`src/rtl/regbank_write_demux_pkg.sv`:
```
`default_nettype none
// ============================================================================
// Module   : regbank_write_demux_pkg
// Purpose  : Shared constants and FSM state encoding for the register-bank
//            write side (regbank_write_demux and its decoder / interface).
// Contents : REGBANK_NREGS / REGBANK_DW / REGBANK_AW sizes, state_t enum.
// Revision : 1.0 - initial release
// ============================================================================
package regbank_write_demux_pkg;

  localparam int REGBANK_NREGS = 8;
  localparam int REGBANK_DW    = 8;
  localparam int REGBANK_AW    = 3;

  typedef enum logic {
    ST_IDLE  = 1'b0,
    ST_CLEAR = 1'b1
  } state_t;

endpackage : regbank_write_demux_pkg
`default_nettype wire

```
`src/rtl/regbank_write_demux_if.sv`:
```
`default_nettype none
// ============================================================================
// Module   : regbank_write_demux_if
// Purpose  : Bundles the write handshake, clear control, debug observe and
//            read port of the register bank write side.
// Modports : slave  - the register bank (drives ready/busy/done/regs/rd_data)
//            master - the requester (drives valid/addr/data/clr_req/rd_addr)
// Revision : 1.0 - initial release
// ============================================================================
interface regbank_write_demux_if;
  import regbank_write_demux_pkg::*;

  logic                                wr_valid;
  logic                                wr_ready;
  logic [REGBANK_AW-1:0]               wr_addr;
  logic [REGBANK_DW-1:0]               wr_data;
  logic                                clr_req;
  logic                                clr_busy;
  logic [REGBANK_NREGS-1:0]            wr_en_onehot;
  logic                                wr_done;
  logic [REGBANK_NREGS*REGBANK_DW-1:0] regs_flat;
  logic [REGBANK_AW-1:0]               rd_addr;
  logic [REGBANK_DW-1:0]               rd_data;

  modport slave (
    input  wr_valid, wr_addr, wr_data, clr_req, rd_addr,
    output wr_ready, clr_busy, wr_en_onehot, wr_done, regs_flat, rd_data
  );

  modport master (
    output wr_valid, wr_addr, wr_data, clr_req, rd_addr,
    input  wr_ready, clr_busy, wr_en_onehot, wr_done, regs_flat, rd_data
  );

endinterface : regbank_write_demux_if
`default_nettype wire

```
`src/rtl/regbank_write_demux_addr_decode.sv`:
```
`default_nettype none
// ============================================================================
// Module   : regbank_addr_decode
// Purpose  : Combinational 3-to-8 one-hot decoder with enable.
// Ports    : i_addr   - register index
//            i_en     - when low the output is all zeros
//            o_onehot - one-hot select, bit i_addr set when enabled
// Revision : 1.0 - initial release
// ============================================================================
module regbank_addr_decode
  import regbank_write_demux_pkg::*;
(
  input  wire logic [REGBANK_AW-1:0]    i_addr,
  input  wire logic                     i_en,
  output logic      [REGBANK_NREGS-1:0] o_onehot
);

  always_comb begin
    o_onehot = '0;
    if (i_en) begin
      o_onehot[i_addr] = 1'b1;
    end
  end

endmodule : regbank_addr_decode
`default_nettype wire

```
`src/rtl/regbank_write_demux.sv`:
```
`default_nettype none
// ============================================================================
// Module   : regbank_write_demux
// Purpose  : Write side of the 8x8-bit CPU register bank. Writes arrive on a
//            valid/ready handshake, are staged for one cycle and committed to
//            the addressed register. A clear sequencer zeroes one register
//            per cycle; a combinational read port returns reg[rd_addr].
// Ports    : clk   - system clock, rising edge
//            rst_n - synchronous active-low reset
//            bus   - regbank_write_demux_if.slave (handshake, clear, observe,
//                    read port, flattened register outputs)
// Options  : REGBANK_WRITE_BYPASS_EN - read port forwards a staged write and
//            reports registers already/currently being cleared as zero.
// Revision : 1.0 - initial release
// ============================================================================
module regbank_write_demux
  import regbank_write_demux_pkg::*;
(
  input  wire logic            clk,
  input  wire logic            rst_n,
  regbank_write_demux_if.slave bus
);

  localparam int NREGS = REGBANK_NREGS;
  localparam int DW    = REGBANK_DW;
  localparam int AW    = REGBANK_AW;

  state_t               r_state;
  state_t               w_state_nxt;
  logic [AW-1:0]        r_cnt;
  logic                 r_stg_valid;
  logic [AW-1:0]        r_stg_addr;
  logic [DW-1:0]        r_stg_data;
  logic [NREGS-1:0]     r_wr_en_onehot;
  logic                 r_wr_done;
  logic                 r_clr_busy;
  logic [DW-1:0]        r_regs [NREGS];

  logic                 w_ready;
  logic                 w_accept;
  logic [NREGS-1:0]     w_stg_onehot;
  logic [NREGS-1:0]     w_clr_onehot;
  logic [DW-1:0]        w_rd_data;
  logic [NREGS*DW-1:0]  w_regs_flat;

  // clr_req outranks a simultaneous write so the clear never races a new one.
  assign w_ready  = (r_state == ST_IDLE) && !bus.clr_req;
  assign w_accept = bus.wr_valid && w_ready;

  // Decode of the write being accepted; registered into wr_en_onehot.
  regbank_addr_decode u_stg_decode (
    .i_addr   (bus.wr_addr),
    .i_en     (w_accept),
    .o_onehot (w_stg_onehot)
  );

  // Decode of the register zeroed by the clear sequencer this cycle.
  regbank_addr_decode u_clr_decode (
    .i_addr   (r_cnt),
    .i_en     (r_state == ST_CLEAR),
    .o_onehot (w_clr_onehot)
  );

  always_ff @(posedge clk) begin
    if (!rst_n) begin
      r_state <= ST_IDLE;
    end else begin
      r_state <= w_state_nxt;
    end
  end

  always_comb begin
    w_state_nxt = r_state;
    case (r_state)
      ST_IDLE:  if (bus.clr_req) w_state_nxt = ST_CLEAR;
      ST_CLEAR: if (r_cnt == AW'(NREGS - 1)) w_state_nxt = ST_IDLE;
      default:  w_state_nxt = ST_IDLE;
    endcase
  end

  always_ff @(posedge clk) begin
    if (!rst_n) begin
      r_cnt          <= '0;
      r_stg_valid    <= 1'b0;
      r_stg_addr     <= '0;
      r_stg_data     <= '0;
      r_wr_en_onehot <= '0;
      r_wr_done      <= 1'b0;
      r_clr_busy     <= 1'b0;
      for (int i = 0; i < NREGS; i++) begin
        r_regs[i] <= '0;
      end
    end else begin
      r_stg_valid    <= w_accept;
      r_wr_en_onehot <= w_stg_onehot;
      r_wr_done      <= r_stg_valid;
      r_clr_busy     <= (w_state_nxt == ST_CLEAR);
      if (w_accept) begin
        r_stg_addr <= bus.wr_addr;
        r_stg_data <= bus.wr_data;
      end
      // Natural AW-bit wrap brings the counter back to 0 after reg 7.
      if (r_state == ST_CLEAR) begin
        r_cnt <= r_cnt + 1'b1;
      end else begin
        r_cnt <= '0;
      end
      // A staged write and a clear step never share an edge: nothing is
      // accepted on the edge entering CLEAR or while in it.
      if (r_stg_valid) begin
        r_regs[r_stg_addr] <= r_stg_data;
      end
      for (int i = 0; i < NREGS; i++) begin
        if (w_clr_onehot[i]) begin
          r_regs[i] <= '0;
        end
      end
    end
  end

  always_comb begin
    w_rd_data = r_regs[bus.rd_addr];
`ifdef REGBANK_WRITE_BYPASS_EN
    if (r_stg_valid && (r_stg_addr == bus.rd_addr)) begin
      w_rd_data = r_stg_data;
    end
    if ((r_state == ST_CLEAR) && (bus.rd_addr <= r_cnt)) begin
      w_rd_data = '0;
    end
`endif
  end

  for (genvar gi = 0; gi < NREGS; gi++) begin : g_flat
    assign w_regs_flat[gi*DW +: DW] = r_regs[gi];
  end

  assign bus.wr_ready     = w_ready;
  assign bus.clr_busy     = r_clr_busy;
  assign bus.wr_en_onehot = r_wr_en_onehot;
  assign bus.wr_done      = r_wr_done;
  assign bus.regs_flat    = w_regs_flat;
  assign bus.rd_data      = w_rd_data;

endmodule : regbank_write_demux
`default_nettype wire

```
`src/flat_wrapper.sv`:
```
// flat-port wrapper written by rule: the top's interface ports become plain ports
module regbank_write_demux_flat import regbank_write_demux_pkg::*;
  (clk, rst_n, bus_wr_valid, bus_wr_addr, bus_wr_data, bus_clr_req, bus_rd_addr, bus_wr_ready, bus_clr_busy, bus_wr_en_onehot, bus_wr_done, bus_regs_flat, bus_rd_data);
  regbank_write_demux_if bus_i ();
  input  wire logic clk;
  input  wire logic rst_n;
  input wire logic [$bits(bus_i.wr_valid)-1:0] bus_wr_valid;
  input wire logic [$bits(bus_i.wr_addr)-1:0] bus_wr_addr;
  input wire logic [$bits(bus_i.wr_data)-1:0] bus_wr_data;
  input wire logic [$bits(bus_i.clr_req)-1:0] bus_clr_req;
  input wire logic [$bits(bus_i.rd_addr)-1:0] bus_rd_addr;
  output wire logic [$bits(bus_i.wr_ready)-1:0] bus_wr_ready;
  output wire logic [$bits(bus_i.clr_busy)-1:0] bus_clr_busy;
  output wire logic [$bits(bus_i.wr_en_onehot)-1:0] bus_wr_en_onehot;
  output wire logic [$bits(bus_i.wr_done)-1:0] bus_wr_done;
  output wire logic [$bits(bus_i.regs_flat)-1:0] bus_regs_flat;
  output wire logic [$bits(bus_i.rd_data)-1:0] bus_rd_data;
  assign bus_i.wr_valid = bus_wr_valid;
  assign bus_i.wr_addr = bus_wr_addr;
  assign bus_i.wr_data = bus_wr_data;
  assign bus_i.clr_req = bus_clr_req;
  assign bus_i.rd_addr = bus_rd_addr;
  assign bus_wr_ready = bus_i.wr_ready;
  assign bus_clr_busy = bus_i.clr_busy;
  assign bus_wr_en_onehot = bus_i.wr_en_onehot;
  assign bus_wr_done = bus_i.wr_done;
  assign bus_regs_flat = bus_i.regs_flat;
  assign bus_rd_data = bus_i.rd_data;
  regbank_write_demux u_core (.clk(clk), .rst_n(rst_n), .bus(bus_i));
endmodule
```
`config.mk`:
```
export PLATFORM = ihp-sg13g2
export DESIGN_NAME = regbank_write_demux_flat
export DESIGN_NICKNAME = d
export VERILOG_FILES = /design/src/rtl/regbank_write_demux_pkg.sv /design/src/rtl/regbank_write_demux_if.sv /design/src/rtl/regbank_write_demux_addr_decode.sv /design/src/rtl/regbank_write_demux.sv /design/src/flat_wrapper.sv
export SDC_FILE = /design/constraint.sdc
export NUM_CORES = 1
export LEC_CHECK = 0
export ABC_AREA = 1
export CAP_MARGIN = 30
export CORE_MARGIN = 25
export CORE_UTILIZATION = 55
export CTS_CLUSTER_DIAMETER = 30
export DETAILED_ROUTE_END_ITERATION = 10
export DONT_BUFFER_PORTS = 1
export PLACE_DENSITY = 0.73
export SYNTH_ARGS = -nofsm -noshare
export SYNTH_HDL_FRONTEND = slang
export SYNTH_SLANG_ARGS = --single-unit
```
`constraint.sdc`:
```
create_clock -name clk -period 1.81 [get_ports clk]
set_input_delay 0.4525 -clock clk [delete_from_list [all_inputs] [get_ports clk]]
set_output_delay 0.4525 -clock clk [all_outputs]
set_load 0.1 [all_outputs]
```
`ihp-sg13g2_excerpts/config.mk`:
```
# Excerpt of ihp-sg13g2/config.mk
# The design's config.mk overrides what is set with ?=.
export DONT_USE_CELLS += \
sg13g2_lgcp_1 \
sg13g2_sighold \
sg13g2_slgcp_1 \
sg13g2_dfrbp_2
export MIN_ROUTING_LAYER    ?= Metal2
export MAX_ROUTING_LAYER    ?= Metal5
```
`ihp-sg13g2_excerpts/tech.lef`:
```
# Excerpt of ihp-sg13g2/lef/sg13g2_tech.lef
LAYER Metal1
  TYPE ROUTING ;
  DIRECTION HORIZONTAL ;
  PITCH 0.42 ;
  WIDTH 0.16 ;
END Metal1
LAYER Metal2
  TYPE ROUTING ;
  DIRECTION VERTICAL ;
  PITCH 0.48 ;
  WIDTH 0.20 ;
END Metal2
LAYER Metal3
  TYPE ROUTING ;
  DIRECTION HORIZONTAL ;
  PITCH 0.42 ;
  WIDTH 0.20 ;
END Metal3
LAYER Metal4
  TYPE ROUTING ;
  DIRECTION VERTICAL ;
  PITCH 0.48 ;
  WIDTH 0.20 ;
END Metal4
LAYER Metal5
  TYPE ROUTING ;
  DIRECTION HORIZONTAL ;
  PITCH 0.42 ;
  WIDTH 0.20 ;
END Metal5
# Excerpt of ihp-sg13g2/lef/sg13g2_stdcell.lef
SITE CoreSite
  CLASS CORE ;
  SIZE 0.48 BY 3.78 ;
END CoreSite
```
`ihp-sg13g2_excerpts/setRC.tcl`:
```
# Excerpt of ihp-sg13g2/setRC.tcl
# kohm/um and pF/um, for estimates until the routed wires are extracted.
set_layer_rc -layer Metal2 -resistance 2.53519E-03 -capacitance 1.69121E-04
set_layer_rc -layer Metal3 -resistance 1.54329E-03 -capacitance 1.82832E-04
set_layer_rc -layer Metal4 -resistance 6.31424E-04 -capacitance 1.66454E-04
set_layer_rc -layer Metal5 -resistance 6.84051E-04 -capacitance 8.57431E-05
set_wire_rc -signal -resistance 2.07259E-03 -capacitance 1.73072E-04
set_wire_rc -clock -resistance 2.48603E-03 -capacitance 1.44812E-04
```
`ihp-sg13g2_excerpts/cells.lib`:
```
/* Excerpt of the cell library that the flow read, with its values unchanged. Cells: for some kinds
   of gate, the type with the most instances after synthesis of run 1. Some cells of the worst setup
   path after synthesis of run 1 are included. Some of that path's arcs have their delay table, with
   only the index points near the path's slews and loads. Other cells, attributes and tables are
   omitted. */
/* ihp-sg13g2/lib/sg13g2_stdcell_typ_1p20V_25C.lib */
library (sg13g2_stdcell_typ_1p20V_25C) {
  delay_model : table_lookup;
  capacitive_load_unit (1,pf);
  leakage_power_unit : "1pW";
  time_unit : "1ns";
  voltage_unit : "1V";
  nom_temperature : 25;
  nom_voltage : 1.2;
  operating_conditions (sg13g2_stdcell_typ_1p20V_25C) {
    process : 1;
    temperature : 25;
    voltage : 1.2;
  }
  lu_table_template (TIMING_DELAY_7x7ds1) {
    variable_1 : input_net_transition;
    variable_2 : total_output_net_capacitance;
  }
  cell (sg13g2_buf_1) {
    area : 7.2576;
    pin (X) {
      direction : "output";
      function : "A";
      timing () {
        related_pin : "A";
        timing_sense : positive_unate;
        timing_type : combinational;
        cell_rise (TIMING_DELAY_7x7ds1) {
          index_1 ("0.0186, 0.0966");
          index_2 ("0.001, 0.0234, 0.039");
          values ( \
            "0.0497009, 0.115315, 0.158891", \
            "0.0829743, 0.149228, 0.192875" \
          );
        }
        cell_fall (TIMING_DELAY_7x7ds1) {
          index_1 ("0.0186, 0.0966");
          index_2 ("0.0234, 0.039");
          values ( \
            "0.107891, 0.142774", \
            "0.142136, 0.177085" \
          );
        }
      }
    }
    pin (A) {
      direction : "input";
      capacitance : 0.00226339;
    }
  }
  cell (sg13g2_buf_2) {
    area : 9.072;
    pin (X) {
      direction : "output";
      function : "A";
      timing () {
        related_pin : "A";
        timing_sense : positive_unate;
        timing_type : combinational;
        cell_rise (TIMING_DELAY_7x7ds1) {
          index_1 ("0.0186, 0.0966");
          index_2 ("0.001, 0.0468");
          values ( \
            "0.0560683, 0.126202", \
            "0.0935084, 0.164723" \
          );
        }
      }
    }
    pin (A) {
      direction : "input";
      capacitance : 0.00261926;
    }
  }
  cell (sg13g2_dfrbpq_1) {
    area : 48.9888;
    cell_leakage_power : 510.516;
    pin (Q) {
      direction : "output";
      function : "IQ";
    }
    pin (CLK) {
      direction : "input";
      capacitance : 0.00276968;
    }
    pin (D) {
      direction : "input";
      capacitance : 0.00141962;
    }
    pin (RESET_B) {
      direction : "input";
      capacitance : 0.00508666;
    }
    ff (IQ,IQN) {
      clear : "RESET_B'";
      clocked_on : "CLK";
      next_state : "D";
    }
  }
  cell (sg13g2_inv_1) {
    area : 5.4432;
    pin (Y) {
      direction : "output";
      function : "!(A)";
      timing () {
        related_pin : "A";
        timing_sense : negative_unate;
        timing_type : combinational;
        cell_rise (TIMING_DELAY_7x7ds1) {
          index_1 ("0.0186, 0.0966");
          index_2 ("0.001, 0.0234");
          values ( \
            "0.0205647, 0.0848969", \
            "0.0398334, 0.127379" \
          );
        }
      }
    }
    pin (A) {
      direction : "input";
      capacitance : 0.00286745;
    }
  }
  cell (sg13g2_mux2_1) {
    area : 18.144;
    pin (X) {
      direction : "output";
      function : "(!S*A0)+(S*A1)";
      timing () {
        related_pin : "A1";
        timing_sense : positive_unate;
        timing_type : combinational;
        cell_rise (TIMING_DELAY_7x7ds1) {
          index_1 ("0.0186, 0.0966");
          index_2 ("0.039, 0.0648, 0.108");
          values ( \
            "0.190821, 0.262339, 0.381917", \
            "0.225516, 0.297168, 0.416751" \
          );
        }
      }
    }
    pin (A0) {
      direction : "input";
      capacitance : 0.00278055;
    }
    pin (A1) {
      direction : "input";
      capacitance : 0.00288461;
    }
    pin (S) {
      direction : "input";
      capacitance : 0.00505031;
    }
  }
  cell (sg13g2_nand3_1) {
    area : 9.072;
    cell_leakage_power : 87.1848;
    pin (Y) {
      direction : "output";
      function : "!(A*B*C)";
    }
    pin (A) {
      direction : "input";
      capacitance : 0.00287977;
    }
    pin (B) {
      direction : "input";
      capacitance : 0.00300949;
    }
    pin (C) {
      direction : "input";
      capacitance : 0.00297917;
    }
  }
  cell (sg13g2_o21ai_1) {
    area : 9.072;
    cell_leakage_power : 126.64;
    pin (Y) {
      direction : "output";
      function : "!((A1+A2)*B1)";
      timing () {
        related_pin : "A2";
        timing_sense : negative_unate;
        timing_type : combinational;
        cell_rise (TIMING_DELAY_7x7ds1) {
          index_1 ("0.0186, 0.0966");
          index_2 ("0.001, 0.0234, 0.039");
          values ( \
            "0.0584838, 0.216364, 0.323736", \
            "0.0878974, 0.251992, 0.359716" \
          );
        }
        cell_fall (TIMING_DELAY_7x7ds1) {
          index_1 ("0.0966, 0.174, 0.3294");
          index_2 ("0.001, 0.0234");
          values ( \
            "0.0625656, 0.168741", \
            "0.0752713, 0.197652", \
            "0.0903018, 0.244209" \
          );
        }
      }
    }
    pin (A1) {
      direction : "input";
      capacitance : 0.00337155;
    }
    pin (A2) {
      direction : "input";
      capacitance : 0.0033406;
    }
    pin (B1) {
      direction : "input";
      capacitance : 0.00320963;
    }
  }
}
```
### Cells and area after synthesis of run 1, for the excerpt's cell types

Cells by type:

| library cell | number | area (um^2) |
|---|---|---|
| nand3_1 | 140 | 1270.1 |
| dfrbpq_1 | 89 | 4360.0 |
| o21ai_1 | 58 | 526.2 |
| inv_1 | 35 | 190.5 |
| buf_2 | 19 | 172.4 |
| buf_1 | 15 | 108.9 |
| mux2_1 | 8 | 145.2 |
| types not in the excerpt (16) | 193 | 1901.5 |
| all cells | 557 | 8674.6 |

### Worst setup path after synthesis of run 1, arc by arc

Ideal clock, no wire load.

| launch | value |
|---|---|
| kind | input -> output |
| input arrival | 0.4525 ns |

Arc by arc:

| library cell | pins | transitions | input slew (ns) | output load (pF) | cell delay (ns) |
|---|---|---|---|---|---|
| buf_1 | A->X | fall->fall | 0.0000 | 0.0235 | 0.0999 |
| inv_1 | A->Y | fall->rise | 0.0799 | 0.0072 | 0.0587 |
| buf_2 | A->X | rise->rise | 0.0488 | 0.0286 | 0.1130 |
| buf_1 | A->X | rise->rise | 0.0693 | 0.0349 | 0.1695 |
| o21ai_1 | A2->Y | rise->fall | 0.1502 | 0.0032 | 0.0826 |
| o21ai_1 | A2->Y | fall->rise | 0.0884 | 0.0029 | 0.0989 |
| mux2_1 | A1->X | rise->rise | 0.0756 | 0.1000 | 0.3852 |

| end of the path | value |
|---|---|
| arrival time | 1.4604 ns |
| data required time | 1.3575 ns |
| path slack | -0.1029 ns |

==> summary.md, run 1 <==
| Metric | Value |
|---|---|
| Outcome | finished with violations |
| Failing checks | fanout limit |
| Initial antenna violation count | 0 |
| Site Rows | 32 |
| Layout Utilization | 68.67% |
| RSZ-0062 raised after global routing | false |
| Post-DP HPWL | 17220 um |
| DR WL Metal3 | 9673 um |
| Dominant synthesized flop cell | dfrbpq_1 |
| Setup TNS | 0 ps |
| Metal2 WL | 10520 um |
| First-pass iteration count of the detailed router | 5 |
| Drt total wl | 21390 um |
| Netlist cell types | 23 |
| Cells after synthesis | 557 |
| Root Buffer | buf_4 |
| CTS Hold Bufs | 0 |
| DR WL Metal4 | 1123 um |
| CP Launch Type | input port |
| Most frequent cells in the layout | nand3_1, buf_1, dfrbpq_1, tiehi, nand2_1 |
| FILL cells | 732 |
| Post-DR wirelength/cell | 28.40 um |
| Hold Slack | 178.1 ps |
| Total grt overflow | 0 |
| LEAKAGE | 352.8 nW |
| GRT Total Usage | 9.340% |
| Final min period | 1743 ps |
| Skew-Pair Late Insertion Delay | 330 ps |
| Layout Nets | 766 |
| Global-route wire length before repair | 31810 um |
| Hold crit path type | input port to register |
| Synth Register Bits | 89 |
| Via count | 4517 |
| Critical Path RT | 1360 ps |
| Worst Max-Slew Pin Slew | 507.5 ps |
| CTS tree | done |
| H-tree level count | 4 |
| Syn_area_per_cell | 15.57 um^2 |
| Tcrit/Tclk final | 96.30% |
| Initial Utilization | 57.46% |
| Buffers on Ports | 0 |
| Post-Syn Area | 8675 um^2 |
| Worst VDD drop | 10040 uV |
| Max Cap Viol | 0 |
| Cell Pwr Density | 409.5 nW/um^2 |
| Sink Count | 89 |
| Top Metal Used | Metal5 |
| Max-fanout violation count | 1 |
| Fmax | 0.5737 GHz |
| Placer Congestion | 0.5733 |
| Die height | 175.6 um |
| CTS Buffer Depth | 2 |
| Antenna-violating nets left | 0 |
| Commonest non-fill, non-tap cell in the layout | nand3_1 |
| Final clock skew | 4.419 ps |
| CP Capture Type | output port |
| Max Slew Vio Count | 0 |
| DRC errors left | 0 |
| # setup viols final | 0 |
| Core region area | 15100 um^2 |
| Area Overhead vs Synth | 19.49% |
| Critical setup path kind | input port to output port |
| Largest net degree at the start of global routing | 18 |
| Ant. Diodes | 0 |
| Iter 0 DRT Violations | 327 |
| Seq/Total Area, Yosys | 50.26% |
| Critical path peak fanout | 17 |
| Final non-filler cell total | 753 |
| Via count of the first global-routing pass | 4307 |
| TAP cells | 0 |
| Slew headroom | 79.76% |
| CTS Buf Count | 17 |
| Arr. time, crit path | 1290 ps |
| Yosys warns | 1 |
| Post-DR vias/cell | 5.999 |
| Share of post-route cells with drive strength above 1 | 7.570% |
| Die Wd | 175.6 um |
| Die area | 30830 um^2 |
| Clock-pin slew on the worst setup and hold paths | 30 ps |
| Final hold vios | 0 |
| IO Pins | 101 |
| Placed Cells | 729 |
per-stage QoR:
stage,setup WS (ps),instance area (um^2),power (mW)
after detailed placement,36.77,9934,3.086
after CTS,38.34,10360,4.257
final,67.03,10370,4.244
after floorplan,12.55,9331,2.982
after global placement,110.6,9934,3.081
after global routing,38.12,10370,4.370
per-layer routing:
layer   track usage, %  vias to the layer above
Metal1               -                     2249
Metal2           22.99                     2054
Metal3           14.96                      205
Metal4          0.3176                        9
Metal5               0                        -
state kept, by name, summed over array words and instances, names as in the netlist:
signal and flops:
u_core.r_regs 64, u_core.bus.wr_en_onehot 8, u_core.r_stg_data 8, u_core.r_cnt 3
u_core.r_stg_addr 3, u_core.bus.wr_done 1, u_core.r_state 1, u_core.r_stg_valid 1
critical path, stage by stage:
cell and delay [ps]:
inv_1 50, buf_2 120, buf_2 130, a21oi_1 80
o21ai_1 70, o21ai_1 90, mux2_2 180, buf_16 100
synthesized netlist by cell type, types with 2 or more instances:
master | instances | area, um^2
nand3_1 | 140 | 1270
dfrbpq_1 | 89 | 4360
nand2_1 | 76 | 551.6
o21ai_1 | 58 | 526.2
inv_1 | 35 | 190.5
a21oi_1 | 32 | 290.3
nor2_1 | 32 | 232.2
buf_2 | 19 | 172.4
buf_1 | 15 | 108.9
nor3_1 | 10 | 90.72
mux2_1 | 8 | 145.2
nor4_1 | 8 | 87.09
buf_16 | 6 | 272.2
nand2_2 | 6 | 65.32
buf_4 | 5 | 72.58
buf_8 | 4 | 94.35
inv_2 | 3 | 21.77
nor2_2 | 3 | 32.66
nor2b_2 | 3 | 38.10
nand2b_1 | 2 | 18.14
worst paths after layout:
kind / start / end / slack (ps) / cells past startpoint
max: bus_rd_addr[2] / bus_rd_data[6] / 70 / 8
max reg2reg: u_core.r_cnt[0]$_SDFF_PN0_ / u_core.r_regs[0][0]$_SDFFCE_PN0P_ / 270 / 10
min: bus_wr_addr[1] / u_core.bus.wr_en_onehot[0]$_SDFF_PN0_ / 180 / 1
min reg2reg: u_core.r_stg_valid$_SDFF_PN0_ / u_core.bus.wr_done$_SDFF_PN0_ / 270 / 2
report_power, final:
part,switching [mW],internal (mW)
Sequential,0.0176,2.69
Clock,0.500,0.678
Combinational,0.245,0.117
Total,0.763,3.48
repair_timing:
action	in CTS	in global routing
endpoints found under the setup margin	0	1
gates resized for setup	0	1
setup buffers	0	0
layout make-up:
cell class	instances	area [um^2]	share of cell area (%)
inverters	39	223.2	2.153
flip-flops and latches	89	4360	42.06
clock buffers	17	391.9	3.781
clock inverters	7	38.10	0.3676
repair buffers	133	1325	12.78
multi-input cells	379	3382	32.63
tie cells	89	645.9	6.231
kinds of logic (layout without fill, tap and decap cells):
group	after synthesis	count (layout)	synth area share, %
AOI/OAI and AO/OA	90	90	9.412
buffers and inverters	88	196	10.88
DFF	89	89	50.26
muxes	8	8	1.673
other	1	89	0.08366
and+or+nand+nor	281	281	27.69
Power figures use the tool's default switching activity.
==> inputs of run 2 (changes only) <==
--- a/config.mk
+++ b/config.mk
@@ -9,6 +9,7 @@
 export CAP_MARGIN = 30
 export CORE_MARGIN = 25
 export CORE_UTILIZATION = 55
+export CTS_BUF_LIST = sg13g2_buf_4
 export CTS_CLUSTER_DIAMETER = 30
 export DETAILED_ROUTE_END_ITERATION = 10
 export DONT_BUFFER_PORTS = 1
==> run 2 against run 1 <==
Compared with the run above:
- the flow still finishes with violations (fanout limit)
- first-iteration DRC count up 10%
- hold slack better by 35 ps
- sequential cell count stayed put
- sequential share of layout area rose by 0.60 points
- setup slack lost 6.6 ps
- critical path depth unchanged
- non-clock buffer count did not move
==> summary.md, run 2 (synthesis gave the netlist of run 1 again) <==
| Metric | Value |
|---|---|
| Cell Pwr Density | 376.7 nW/um^2 (-8.0%) |
| Drt total wl | 21310 um (-0.38%) |
| Slew headroom | 80.12% (+0.36 points) |
| Via count | 4579 (+1.4%) |
| Max-fanout violation count | 1 (unchanged) |
| FILL cells | 749 (+2.3%) |
| Post-DP HPWL | 17220 um (unchanged) |
| Die area | 30830 um^2 (unchanged) |
| Worst VDD drop | 5475 uV (-45%) |
| Worst Max-Slew Pin Slew | 498.6 ps (-8.928 ps) |
| Largest net degree at the start of global routing | 18 (unchanged) |
| Sw Pwr | 0.6996 mW (-8.3%) |
| CTS Buffer Depth | 2 (unchanged) |
| Sink Count | 89 (unchanged) |
| Failing checks | fanout limit |
| Arr. time, crit path | 1300 ps (about the same) |
| Critical Path RT | 1360 ps (about the same) |
| # setup viols final | 0 (unchanged) |
| CTS Hold Bufs | 0 (unchanged) |
| GRT Total Usage | 9.340% (unchanged) |
| Die Wd | 175.6 um (unchanged) |
| Iter 0 DRT Violations | 360 (+10%) |
| Final hold vios | 0 (unchanged) |
| Max Cap Viol | 0 (unchanged) |
| Critical setup path kind | input port to output port |
| CTS tree | done |
| IO Pins | 101 (unchanged) |
| Clk pwr share | 20.5% (-7.3 points) |
| Ant. Diodes | 0 (unchanged) |
| Metal2 WL | 10340 um (-1.7%) |
| Setup TNS | 0 ps (unchanged) |
| Area Overhead vs Synth | 17.82% |
| Max Slew Vio Count | 0 (unchanged) |
| Root Buffer | buf_4 |
| LEAKAGE | 355.4 nW (+0.74%) |
| Most frequent cells in the layout | nand3_1, buf_1, dfrbpq_1, tiehi, nand2_1 |
| Post-CTS sizing | 0 (unchanged) |
| DR WL Metal4 | 1227 um (+9.3%) |
| Tcrit/Tclk final | 96.66% (+0.37 points) |
| Layout Nets | 766 (unchanged) |
| Placer Congestion | 0.5733 (unchanged) |
| Register share of total power | 70.0% (+6.3 points) |
| Post-CTS Setup Bufs | 0 (unchanged) |
| Initial antenna violation count | 0 (unchanged) |
| Initial Utilization | 57.46% (unchanged) |
| Share of post-route cells with drive strength above 1 | 7.570% (unchanged) |
| Post-DR wirelength/cell | 28.30 um (-0.38%) |
| Antenna-violating nets left | 0 (unchanged) |
| CTS Buf Count | 17 (unchanged) |
| DRC errors left | 0 (unchanged) |
| Buffers on Ports | 0 (unchanged) |
| Layout Utilization | 67.70% (-0.96 points) |
| Int Power | 3.150 mW (-9.5%) |
| Skew-Pair Late Insertion Delay | 290 ps (-40 ps) |
| First-pass iteration count of the detailed router | 5 (unchanged) |
| TAP cells | 0 (unchanged) |
| H-tree level count | 4 (unchanged) |
| CP Capture Type | output port |
| Max FFs per register | 64 (unchanged) |
| Total grt overflow | 0 (unchanged) |
| Placed Area | 9934 um^2 (unchanged) |
| Pre-CTS WS | 36.77 ps (unchanged) |
| Fin worst setup slack | 60.42 ps (-6.615 ps) |
| Final min period | 1750 ps (+6.615 ps) |
| Final clock skew | 7.595 ps (+3.175 ps) |
| Design Area, Final | 10220 um^2 (-1.4%) |
| Site Rows | 32 (unchanged) |
| Critical path peak fanout | 17 (unchanged) |
| Global-route wire length before repair | 31810 um (unchanged) |
| RSZ-0062 raised after global routing | false |
| CP Launch Type | input port |
| Outcome | finished with violations |
| Fmax | 0.5716 GHz (-0.38%) |
| Clock-pin slew on the worst setup and hold paths | 50 ps (+20 ps) |
| Post-DR vias/cell | 6.081 (+1.4%) |
| Combinational Power Share | 9.4% (+0.9 points) |
| DR WL Metal3 | 9702 um (+0.30%) |
| Hold crit path type | input port to register |
| Largest Register | u_core.r_regs |
| Net Sw Frac | 18.17% (+0.19 points) |
| Core region area | 15100 um^2 (unchanged) |
| Via count of the first global-routing pass | 4318 (+0.26%) |
| Hold Slack | 213.0 ps (+34.99 ps) |
| Commonest non-fill, non-tap cell in the layout | nand3_1 |
| Die height | 175.6 um (unchanged) |
## run 2: cell types whose count changed in the layout (fill, tap and decap cells not counted)
| cell | before | now |
|---|---|---|
| buf_4 | 1 | 17 |
| buf_8 | 19 | 3 |
## run 2: cell type report
type / count / area (um^2) / area share [%]
clock inverter: 7 / 38.10 / 0.3728
timing repair buffer: 133 / 1325 / 12.96
multi-input combinational: 379 / 3382 / 33.09
clock buffer: 17 / 246.8 / 2.414
inverter: 39 / 223.2 / 2.184
tie: 89 / 645.9 / 6.320
sequential: 89 / 4360 / 42.66
## run 2: worst max-delay path: stages
cell and delay [ps]:
inv_1 50, buf_2 120, buf_2 130, a21oi_1 80, o21ai_1 80, o21ai_1 100, mux2_2 180, buf_16 100
## run 2: final timing paths
| path | start | to | slack (ps) | depth (start not counted) |
|---|---|---|---|---|
| worst max-delay path | bus_rd_addr[2] | bus_rd_data[6] | 60 | 8 |
| worst min-delay path | bus_wr_addr[1] | u_core.bus.wr_en_onehot[0]$_SDFF_PN0_ | 210 | 1 |
| worst max register to register | u_core.r_stg_addr[0]$_SDFFE_PN0P_ | u_core.r_regs[7][5]$_SDFFCE_PN0P_ | 290 | 10 |
| worst min register to register | u_core.r_stg_valid$_SDFF_PN0_ | u_core.bus.wr_done$_SDFF_PN0_ | 280 | 2 |
## run 2: per-layer routing
layer   vias up  part of all wire, %  global-route usage (%)
Metal1     2247                    -                       -
Metal2     2087                   49                   22.91
Metal3      238                   46                   15.08
Metal4        7                  5.8                  0.2310
Metal5        -                 0.17                       0
## run 2: metrics by stage
stage	cells	power, mW
2_1_floorplan	645	2.982
3_3_place_gp	729	3.081
3_5_place_dp	729	3.086
4_1_cts	753	3.861
5_1_grt	753	3.969
6_report	753	3.850
## run 2: power by group through the flow
stage          logic (mW)  clock network [mW]  registers, mW
2_1_floorplan       0.237                   0           2.74
3_3_place_gp        0.349                   0           2.73
3_5_place_dp        0.354                   0           2.73
4_1_cts             0.355               0.811           2.70
5_1_grt             0.387               0.890           2.69
6_report            0.363               0.791           2.70
==> inputs of run 3 (changes only) <==
--- a/config.mk
+++ b/config.mk
@@ -8,12 +8,11 @@
 export ABC_AREA = 1
 export CAP_MARGIN = 30
 export CORE_MARGIN = 25
-export CORE_UTILIZATION = 55
+export CORE_UTILIZATION = 30
 export CTS_BUF_LIST = sg13g2_buf_4
 export CTS_CLUSTER_DIAMETER = 30
 export DETAILED_ROUTE_END_ITERATION = 10
 export DONT_BUFFER_PORTS = 1
-export PLACE_DENSITY = 0.73
 export SYNTH_ARGS = -nofsm -noshare
 export SYNTH_HDL_FRONTEND = slang
 export SYNTH_SLANG_ARGS = --single-unit
==> run 3 against run 2 <==
Compared with the run above:
- the flow still finishes with violations (fanout limit)
- sequential share of layout area decreased by 0.19 points
- utilization is 31 points lower
- register-to-register slack worse by 20 ps
- sequential cell count stayed put
- hold slack got worse by 4.6 ps
- power grew 0.70%
- via count down 4.8%
- clock power rose by 3.0%
- maximum frequency decreased by 0.15%
- first-iteration DRC count down 26%
- combinational power increased by 1%
==> summary.md, run 3 (synthesis gave the netlist of run 1 again) <==
| Metric | Value |
|---|---|
| Arr. time, crit path | 1300 ps (about the same) |
| Setup TNS | 0 ps (unchanged) |
| Placer Congestion | 0.5199 (-9.3%) |
| Outcome | finished with violations |
| Max Cap Viol | 0 (unchanged) |
| Commonest non-fill, non-tap cell in the layout | nand3_1 |
| Largest net degree at the start of global routing | 18 (unchanged) |
| Layout Nets | 769 (+0.39%) |
| End of the worst register-to-register path | u_core.r_regs[5][2]$_SDFFCE_PN0P_ |
| Post-DR wirelength/cell | 31.29 um (+11%) |
| First-pass iteration count of the detailed router | 4 (-1) |
| Post-DP HPWL | 19220 um (+12%) |
| Final hold vios | 0 (unchanged) |
| FILL cells | 1889 (+150%) |
| Sink Count | 89 (unchanged) |
| Die area | 48420 um^2 (+57%) |
| Sw Pwr | 0.7237 mW (+3.4%) |
| Max-fanout violation count | 1 (unchanged) |
| CTS tree | done |
| Combinational Power Share | 9.5% (about the same) |
| Final clock skew | 6.594 ps (-1.001 ps) |
| CP Capture Type | output port |
| Worst VDD drop | 4770 uV (-13%) |
| Die Wd | 220.0 um (+25%) |
| DR WL Metal4 | 983 um (-20%) |
| CTS Buffer Depth | 2 (unchanged) |
| Clk pwr share | 21.0% (+0.5 points) |
| CP Launch Type | input port |
| Via count | 4361 (-4.8%) |
| Worst Max-Slew Pin Slew | 506.3 ps (+7.735 ps) |
| Cell Pwr Density | 377.6 nW/um^2 (+0.26%) |
| Failing checks | fanout limit |
| RSZ-0062 raised after global routing | false |
| Fmax | 0.5707 GHz (-0.15%) |
| Share of post-route cells with drive strength above 1 | 8.201% (+0.63 points) |
| Ant. Diodes | 0 (unchanged) |
| R2r worst-path depth | 10 (unchanged) |
| Core region area | 28180 um^2 (+87%) |
| CTS Buf Count | 17 (unchanged) |
| Global-route wire length before repair | 34650 um (+8.9%) |
| TAP cells | 0 (unchanged) |
| Die height | 220.0 um (+25%) |
| Skew-Pair Late Insertion Delay | 300 ps (about the same) |
| IO Pins | 101 (unchanged) |
| DR WL Metal3 | 10470 um (+7.9%) |
| Antenna-violating nets left | 0 (unchanged) |
| Reg2Reg Setup Slack | 270 ps (-20 ps) |
| Site Rows | 44 (+38%) |
| # setup viols final | 0 (unchanged) |
| Buffers on Ports | 0 (unchanged) |
| Root Buffer | buf_4 |
| Initial antenna violation count | 0 (unchanged) |
| Tcrit/Tclk final | 96.81% (+0.15 points) |
| Metal2 WL | 12210 um (+18%) |
| Critical Path RT | 1360 ps (about the same) |
| Layout Utilization | 36.43% (-31 points) |
| Slew headroom | 79.81% (-0.31 points) |
| Int Power | 3.152 mW (about the same) |
| Iter 0 DRT Violations | 265 (-26%) |
| Net Sw Frac | 18.67% (+0.49 points) |
| GRT Total Usage | 6.683% (-2.7 points) |
| Total grt overflow | 0 (unchanged) |
| Worst R2R Start | u_core.r_stg_addr[0]$_SDFFE_PN0P_ |
| H-tree level count | 4 (unchanged) |
| Post-DR vias/cell | 5.769 (-5.1%) |
| Final min period | 1752 ps (+2.628 ps) |
| Hold crit path type | input port to register |
| Clock-pin slew on the worst setup and hold paths | 50 ps (about the same) |
| HP Start | bus_wr_addr[1] |
| Critical path peak fanout | 17 (unchanged) |
| Via count of the first global-routing pass | 4450 (+3.1%) |
| Initial Utilization | 30.78% (-27 points) |
| Critical setup path kind | input port to output port |
| Max Slew Vio Count | 0 (unchanged) |
| Drt total wl | 23660 um (+11%) |
| Hold depth | 1 (unchanged) |
| Most frequent cells in the layout | nand3_1, buf_1, dfrbpq_1, tiehi, nand2_1 |
| Largest Register | u_core.r_regs |
| DRC errors left | 0 (unchanged) |
| LEAKAGE | 1147 nW (+220%) |
| Register share of total power | 69.5% (-0.5 points) |
| Max FFs per register | 64 (unchanged) |
| Hold EP | u_core.bus.wr_en_onehot[0]$_SDFF_PN0_ |
| Area Overhead vs Synth | 18.34% |
## run 3: changes by cell type in the layout (fill, tap and decap cells not counted), sizes merged
| cell | delta |
|---|---|
| buf | +3 |
## run 3: power by group through the flow
stage / combinational (mW) / clock, mW / sequential [mW]
2_1_floorplan: 0.237 / 0 / 2.74
3_3_place_gp: 0.361 / 0 / 2.73
3_5_place_dp: 0.364 / 0 / 2.73
4_1_cts: 0.364 / 0.842 / 2.69
5_1_grt: 0.397 / 0.924 / 2.69
6_report: 0.367 / 0.815 / 2.70
## run 3: metal layers
layer	track usage, %	share of wire [%]
Metal5	0	0
Metal4	0.2640	4.2
Metal3	10.70	44
Metal2	16.39	52
## run 3: how the worst max path moves through the flow
stage	startpoint	to	slack (ps)
after floorplan	bus_rd_addr[2]	bus_rd_data[0]	10
after global placement	bus_rd_addr[2]	bus_rd_data[3]	80
after detailed placement	bus_rd_addr[2]	bus_rd_data[1]	60
after CTS	bus_rd_addr[2]	bus_rd_data[1]	60
after global routing	bus_rd_addr[2]	bus_rd_data[1]	0.9
final	bus_rd_addr[2]	bus_rd_data[1]	60
## run 3: area by class of cell
class	instances	area (um^2)	area share (%)
tie cells	89	645.9	6.292
flip-flops and latches	89	4360	42.47
clock inverters	7	38.10	0.3712
multi-input cells	379	3382	32.94
repair buffers	136	1370	13.34
inverters	39	223.2	2.174
clock buffers	17	246.8	2.404
## run 3: stage by stage
step	power, mW	instances	setup slack (ps)	hold WS (ps)	instance area, um^2
after floorplan	2.982	645	12.55	251.6	9331
after global placement	3.093	732	80.55	273.3	9979
after detailed placement	3.097	732	57.87	283.6	9979
after CTS	3.900	756	56.72	185.6	10260
after global routing	4.013	756	0.8959	158.9	10270
final	3.877	756	57.79	208.4	10270
## run 3: worst max-delay path, cell delays in order
cell,delay (ps)
inv_1,90
buf_8,120
buf_1,120
o21ai_1,160
o21ai_1,80
mux2_2,170
buf_16,100
## run 3: what timing repair did
item / CTS / global route
gates resized for setup: 0 / 1
setup buffers: 0 / 0
setup endpoints to repair: 0 / 2
hold buffers: 0 / 0
